===== config.mk =====
export PLATFORM = asap7
export DESIGN_NAME = decode_stage_hs
export DESIGN_NICKNAME = d
export VERILOG_FILES = /design/src/rtl/decode_stage_hs.sv
export SDC_FILE = /design/constraint.sdc
export NUM_CORES = 2
export LEC_CHECK = 0
export BUFFER_PORTS_ARGS = -buffer_cell BUFx2_ASAP7_75t_R
export CAP_MARGIN = 10
export CORE_ASPECT_RATIO = 0.75
export CORE_MARGIN = 1
export CORE_UTILIZATION = 30
export CORNER = BC
export DETAILED_ROUTE_END_ITERATION = 6
export PLACE_DENSITY = 0.55
export SYNTH_ARGS = -nofsm -noshare
export SYNTH_HDL_FRONTEND = slang
export SYNTH_SLANG_ARGS = --single-unit

===== constraint.sdc =====
# times in ps, capacitances in fF
create_clock -name clk -period 2500 [get_ports clk]
set_input_delay 250 -clock clk [delete_from_list [all_inputs] [get_ports clk]]
set_output_delay 250 -clock clk [all_outputs]
set_load 5 [all_outputs]

===== src/rtl/decode_stage_hs.sv =====
// ID/EX register with internal register file, writeback bypass and load-use bubble insertion.
// Latency: 1 cycle from acceptance to out_valid. Backpressure: E holds while out_valid & ~out_ready, in_ready drops.
module decode_stage_hs #(
    parameter int XLEN        = 32,
    parameter int NREGS       = 32,
    parameter int CTRL_W      = 12,
    parameter int STALL_CNT_W = 16,
    parameter bit BYPASS_WB   = 1'b1,
    localparam int AW         = $clog2(NREGS)
) (
    input  logic                   clk,
    input  logic                   rst,
    input  logic                   in_valid,
    output logic                   in_ready,
    input  logic [31:0]            instr_d,
    input  logic [XLEN-1:0]        pc_d,
    input  logic [XLEN-1:0]        pcplus4_d,
    input  logic [CTRL_W-1:0]      ctrl_d,
    input  logic [XLEN-1:0]        imm_d,
    input  logic                   mem_read_d,
    input  logic                   flush,
    input  logic                   reg_write_w,
    input  logic [AW-1:0]          rd_w,
    input  logic [XLEN-1:0]        result_w,
    output logic                   out_valid,
    input  logic                   out_ready,
    output logic [CTRL_W-1:0]      ctrl_e,
    output logic                   mem_read_e,
    output logic [XLEN-1:0]        rd1_e,
    output logic [XLEN-1:0]        rd2_e,
    output logic [XLEN-1:0]        imm_e,
    output logic [XLEN-1:0]        pc_e,
    output logic [XLEN-1:0]        pcplus4_e,
    output logic [AW-1:0]          rd_e,
    output logic [AW-1:0]          rs1_e,
    output logic [AW-1:0]          rs2_e,
    input  logic                   stall_cnt_clr,
    output logic [STALL_CNT_W-1:0] stall_cnt
);

    logic [XLEN-1:0]        rf_q [NREGS];
    logic                   out_valid_q, mem_read_q;
    logic [CTRL_W-1:0]      ctrl_q;
    logic [XLEN-1:0]        rd1_q, rd2_q, imm_q, pc_q, pcplus4_q;
    logic [AW-1:0]          rd_q, rs1_q, rs2_q;
    logic [STALL_CNT_W-1:0] stall_cnt_q, stall_cnt_d;

    logic [AW-1:0]   rs1_idx, rs2_idx, rd_idx;
    logic [XLEN-1:0] rd1_val, rd2_val;
    logic            wb_hit, hazard, slot_free, take;
    logic            unused_instr;

    assign rs1_idx      = instr_d[15 +: AW];
    assign rs2_idx      = instr_d[20 +: AW];
    assign rd_idx       = instr_d[7 +: AW];
    assign unused_instr = ^instr_d;

    // Same-cycle writeback wins over the stored value when forwarding is enabled.
    assign wb_hit  = BYPASS_WB && reg_write_w && (rd_w != '0);
    assign rd1_val = (rs1_idx == '0) ? '0 :
                     (wb_hit && rd_w == rs1_idx) ? result_w : rf_q[rs1_idx];
    assign rd2_val = (rs2_idx == '0) ? '0 :
                     (wb_hit && rd_w == rs2_idx) ? result_w : rf_q[rs2_idx];

    assign hazard    = out_valid_q && mem_read_q && (rd_q != '0) && in_valid &&
                       ((rd_q == rs1_idx) || (rd_q == rs2_idx));
    assign slot_free = !out_valid_q || out_ready;
    assign in_ready  = flush || (slot_free && !hazard);
    assign take      = !flush && slot_free && in_valid && !hazard;

    always_ff @(posedge clk or posedge rst) begin
        if (rst) begin
            for (int i = 0; i < NREGS; i++) rf_q[i] <= '0;
        end else if (reg_write_w && rd_w != '0) begin
            rf_q[rd_w] <= result_w;
        end
    end

    // Flush and bubble both clear valid/ctrl/load flag; data fields keep their last value.
    always_ff @(posedge clk or posedge rst) begin
        if (rst) begin
            out_valid_q <= 1'b0;
            mem_read_q  <= 1'b0;
            ctrl_q      <= '0;
            rd1_q       <= '0;
            rd2_q       <= '0;
            imm_q       <= '0;
            pc_q        <= '0;
            pcplus4_q   <= '0;
            rd_q        <= '0;
            rs1_q       <= '0;
            rs2_q       <= '0;
        end else if (take) begin
            out_valid_q <= 1'b1;
            mem_read_q  <= mem_read_d;
            ctrl_q      <= ctrl_d;
            rd1_q       <= rd1_val;
            rd2_q       <= rd2_val;
            imm_q       <= imm_d;
            pc_q        <= pc_d;
            pcplus4_q   <= pcplus4_d;
            rd_q        <= rd_idx;
            rs1_q       <= rs1_idx;
            rs2_q       <= rs2_idx;
        end else if (flush || slot_free) begin
            out_valid_q <= 1'b0;
            mem_read_q  <= 1'b0;
            ctrl_q      <= '0;
        end
    end

    always_comb begin
        stall_cnt_d = stall_cnt_q;
        if (stall_cnt_clr) begin
            stall_cnt_d = '0;
        end else if (in_valid && !in_ready && stall_cnt_q != '1) begin
            stall_cnt_d = stall_cnt_q + 1'b1;
        end
    end

    always_ff @(posedge clk or posedge rst) begin
        if (rst) stall_cnt_q <= '0;
        else     stall_cnt_q <= stall_cnt_d;
    end

    assign out_valid  = out_valid_q;
    assign mem_read_e = mem_read_q;
    assign ctrl_e     = ctrl_q;
    assign rd1_e      = rd1_q;
    assign rd2_e      = rd2_q;
    assign imm_e      = imm_q;
    assign pc_e       = pc_q;
    assign pcplus4_e  = pcplus4_q;
    assign rd_e       = rd_q;
    assign rs1_e      = rs1_q;
    assign rs2_e      = rs2_q;
    assign stall_cnt  = stall_cnt_q;

endmodule


* Word level (Yosys, flattened, before mapping)
Cells that the tools add are included.
** Storage, ports and cells
- Flip-flop bits (word level) :: 1229
- Output and inout port bits :: 206
- Logic and storage cells :: 105
** Operators by class
- Add/subtract/negate cells :: 1
- Order comparisons :: 4
- Equal/unequal tests :: 5
- Muxes and demuxes :: 20
- Bitwise gates (word level) :: 3
- Reduce and logical (&&, ||, !) cells :: 28
** Operators with widths (number)
- $bwmux 1024 :: 1
- $bmux 32 s5 :: 2
- $mux 32 :: 9
- $demux 32 s5 :: 1
- $mux 16 :: 2
- $mux 12 :: 2
- $eq 5x5->1 :: 4
- $ge 6x6->1 const B :: 3
- $not 5->6 :: 3
- $add 16x1->16 const B :: 1
- $ne 16x16->1 const B :: 1
- $logic_and 1x1->1 :: 14
- $logic_not 5->1 :: 2
- $reduce_bool 5->1 :: 2
- $lt 6x1->1 const B :: 1
- $logic_not 1->1 :: 4
- $logic_or 1x1->1 :: 4
- $reduce_bool 2->1 :: 2
- $mux 1 :: 3

* Depth between registers and ports, before layout
- Word-level depth :: 12
- Mapped depth :: 10

* Worst setup path before layout
No wires, ideal clock.
- Path kind :: input to output
- From :: in instr_d[19]
- To :: out in_ready
- Arrival time :: 434.5 ps
- Data required time :: 2250.0 ps
- Path slack :: 1815.5 ps
- Cell stages on the path :: 8
- Path buffers :: 4
- Cells stage by stage :: BUFx3 -> XNOR2x2 -> OR5x1 -> AO21x2 -> BUFx6f -> BUFx3 -> BUFx3 -> AO21x1
** On the way
- Word-level cells in the longest chain between the ends :: 6
** RTL lines
- start: declaration :: RTL line 15 : input logic [31:0] instr_d,
- $eq 5x5->1 :: RTL line 66 : ((rd_q == rs1_idx) || (rd_q == rs2_idx));
- $logic_or 1x1->1 :: RTL line 66
- $logic_and 1x1->1 :: RTL line 65 : assign hazard = out_valid_q && mem_read_q && (rd_q != '0) && in_valid &&
- $logic_not 1->1 :: RTL line 68 : assign in_ready = flush || (slot_free && !hazard);
- $logic_and 1x1->1 :: RTL line 68
- $logic_or 1x1->1 :: RTL line 68
- end: declaration :: RTL line 14 : output logic in_ready,
Every way passes these cells.

* Worst setup path after layout
- From :: in instr_d[15]
- To :: reg rd1_q[8] (netlist: rd1_e[8])
** On the way
- Word-level cells in the longest chain between the ends :: 6
- Elaborated cells on any way between the ends :: 14
** RTL lines
- $not 5->6 (implied by the code) :: RTL line 61 : (wb_hit && rd_w == rs1_idx) ? result_w : rf_q[rs1_idx];
- $bmux 32 s5 :: RTL line 61
- $mux 32 (implied by the code) (2 in a row) :: RTL line 61
- $mux 32 :: RTL line 61
- $mux 32 :: RTL line 60 : assign rd1_val = (rs1_idx == '0) ? '0 :
- end signal: assignment :: RTL line 97 : rd1_q <= rd1_val;
- end: declaration :: RTL line 44 : logic [XLEN-1:0] rd1_q, rd2_q, imm_q, pc_q, pcplus4_q;
Several ways; a longest one is shown, not always the timed one. The select of a mux whose other input is x is not followed.
A chain may end at the register's enable or synchronous reset.

==> key figures <==
Run status
  • Status: finished with violations
  • Failing checks: slew limit

Logic synthesis
  • Sequential share of the synthesized area: 0.417
  • Post-synthesis simple-gate area fraction: 0.156
  • Prevailing post-synth register cell: DFFASRHQNx1
  • Synth warn: 1
  • Adder-cell share of the synthesized area: 0
  • Post-synthesis compound-gate area fraction: 0.339
  • Cells after synthesis: 8003
  • Largest family of logic cells by synthesized area: compound AO/OA/AOI/OAI gates
  • Asr flop ratio synth: 1.00
  • Distinct cells, synth: 40
  • Syn Area/Cell: 0.136 µm²
  • Area of the mapped netlist: 1090 µm²
  • Register bit total from synthesis: 1197
  • XOR/XNOR Fraction of Synth Area: 0.00343

GRT
  • Number of global-route vias before repair: slightly above 70000
  • Grt ovf: 0
  • Largest net degree at the start of global routing: 127
  • Tot GR Track Use: 0.114
  • Global-route wire length before repair: around 52000 µm

Run
  • Max-Cap Viols: 0

Timing
  • Finish-stage setup viols: 0
  • Relative slew slack: -0.0405
  • Final Skew: 10.8 ps
  • Slew Limit Fails: 32
  • Min cycle time layout: 719 ps
  • RSZ-0062 raised after global routing: no
  • Max Freq: 1390 MHz
  • Sum Neg Setup Slack: 0 ps
  • Hold_ws: 39.0 ps
  • Worst-Margin Slew: about 330 ps
  • Period utilisation layout: 0.288
  • Final Hold Violating Endpoints: 0

Critical path
  • CP cell instances: BUFx8 -> BUFx6f -> BUFx3 -> OA211x2 -> OA21x2 -> OA221x2 -> AOI211x1 -> OAI22x1
  • Max incr delay on CP: 76 ps
  • Startpoint Class: input port
  • CP Launch Point: instr_d[15]
  • Crit Path Max Fanout: 111
  • WS Path Type: in -> reg
  • FF-to-FF Start: rd_e[1]
  • Worst EP required: approximately 2600 ps
  • CP Data Arrival Time: 793 ps
  • Slowest cell on the critical path: BUFx3
  • Setup crit end kind: register

Routing
  • DRC viols: 0
  • Via count: between 80000 and 90000
  • Routed WL: a little under 40000 µm
  • WL/cell: 4.03 µm
  • Via density per instance: 9.13
  • DRT iter0 DRCs: approximately 2300
  • Final ANT Viol Nets: 0
  • Pre-antenna DRT Iters: 7

Min path
  • Hold WC Path Type: reg -> reg
  • Hold_sp: rd2_e[3]

Power
  • Leakage: 585 nW
  • Power per cell area: 2070 nW/µm²
  • Sequential share of power: 0.396
  • Comb pwr share: 0.316
  • Sw Share: 0.316
  • Clock network fraction of total power: 0.288
  • Worst VDD drop: 0.883 mV
  • Pint: around 1.7 mW
  • NetSw: 0.771 mW

Floorplan
  • Die area: between 3000 and 4000 µm²
  • IO Pins: 391
  • Chip width: 71.6 µm
  • Die height: 54.2 µm
  • Row cnt: ~190
  • Initial Utilization: 0.302
  • Core footprint: 3600 µm²

Clock network
  • Max Root-Sink Buffers: 3
  • Root Buffer: BUFx16f
  • Post-CTS Setup Repair Bufs: 0
  • CTS Buf Count: 67
  • CTS clk-pin slew, worst paths: 14 ps
  • Resize count post-CTS: 0
  • TritonCTS clock tree: done
  • Clk sinks: about 1200
  • Clock Latency Late Sink: 88 ps
  • CTS Hold Bufs: 0
  • H-tree depth: 3

Place
  • Final HPWL DP: 22300 µm
  • IO buf count: 373
  • GPL Wtd Cong: 0.579

Cells and area
  • Most frequent cells in the layout: OA21x2 (1319), DFFASRHQNx1 (1197), TIEHIx1 (1197), AO21x1 (978), NAND2x1 (969)
  • Layout cell share with drive strength beyond 1: 0.331
  • Diodes inserted: 0
  • Commonest non-fill, non-tap cell in the layout: OA21x2
  • Area grow syn2layout: 8.16%
  • Fillers: 16200
  • Total Nets Final: 9132
[worst paths after layout]
kind / end / slack (ps) / cells after the start
max in group asynchronous: rf_q[101] / 1969 / 7
worst min register to register: rd2_e[3] / 39 / 1
worst min-delay path: rd2_e[3] / 39 / 1
min in group asynchronous: stall_cnt[8] / 168 / 2
worst max-delay path: rd1_e[8] / 1781 / 8
worst max register to register: rd1_e[1] / 1976 / 8
[registers in the layout, indices dropped and copies added (netlist names)]
register	cells
mem_read_e	1
out_valid	1
pc_e	32
ctrl_e	12
rs1_e	5
imm_e	32
rd2_e	32
rd1_e	32
rf_q	992
stall_cnt	16
rd_e	5
pcplus4_e	32
rs2_e	5
[cells in the mapped netlist (all sizes together) (5+ instances only)]
library cell	count	share of area
OA211	445	0.048
AO21	979	0.079
OR5	5	0.00054
OR2	215	0.017
XNOR2	23	0.0034
DFFASRHQN	1197	0.42
AND2	252	0.020
INV	706	0.028
OAI22	62	0.0083
OAI21	8	0.00086
OA21	1319	0.12
AO32	34	0.0036
OA221	43	0.0092
AOI211	244	0.039
NOR2	280	0.023
BUF	823	0.057
OR3	95	0.0076
NAND2	982	0.079
OR4	27	0.0025
OA31	19	0.0038
AO221	172	0.023
AND3	59	0.0048
[layer usage]
layer	share of wire	wire, µm	global-route usage	vias up
M1	-	-	-	28000
M2	0.37	14300	0.283	50600
M3	0.44	17000	0.211	8060
M4	0.16	6040	0.0432	639
M5	0.032	1230	0.0227	14
M6	0.00034	13	0.000253	2
M7	0.00010	4	0.000127	-
[power by group through the flow]
stage | clock network (mW) | registers (mW) | logic, mW
finish | 0.702 | 0.968 | 0.771
global route | 0.728 | 0.976 | 0.800
CTS | 0.707 | 0.968 | 0.762
detailed placement | 0 | 0.983 | 0.758
global placement | 0 | 0.981 | 0.753
floorplan | 0 | 1.01 | 0.662
[kinds of logic (layout without fill, tap and decap cells)]
| group | Yosys count | after routing |
|---|---|---|
| compound gates | 3331 | 3331 |
| xor+xnor | 23 | 23 |
| buf+inv | 1529 | 1325 |
| flops | 1197 | 1197 |
| other cells | 1 | 1197 |
| simple gates | 1922 | 1922 |
[stage by stage]
stage               setup WS, ps  power (mW)  area (µm²)  cells   util
global placement            1777        1.73        1140   9452  0.316
detailed placement          1778        1.74        1140   9453  0.316
CTS                         1778        2.44        1180   9570  0.327
global route                1774        2.50        1180   9573  0.327
finish                      1781        2.44        1180   9573  0.327
floorplan                   1087        1.67        1140   9199      -
[worst max-delay path, delay by kind of cell]
kind / cells / cell delay (ps)
compound gates: 5 / 154
buf+inv: 3 / 158
[cell type report]
class | instances | area (µm²) | share of cell area
tap | 578 | 16.9 | 0.0143
tie | 1197 | 52.4 | 0.0445
multi-input combinational | 5276 | 543 | 0.461
clock inverter | 26 | 3.89 | 0.00331
sequential | 1197 | 454 | 0.385
inverter | 706 | 31.1 | 0.0265
timing repair buffer | 502 | 42.1 | 0.0357
clock buffer | 91 | 34.1 | 0.0290
Power figures use the tool's default switching activity.
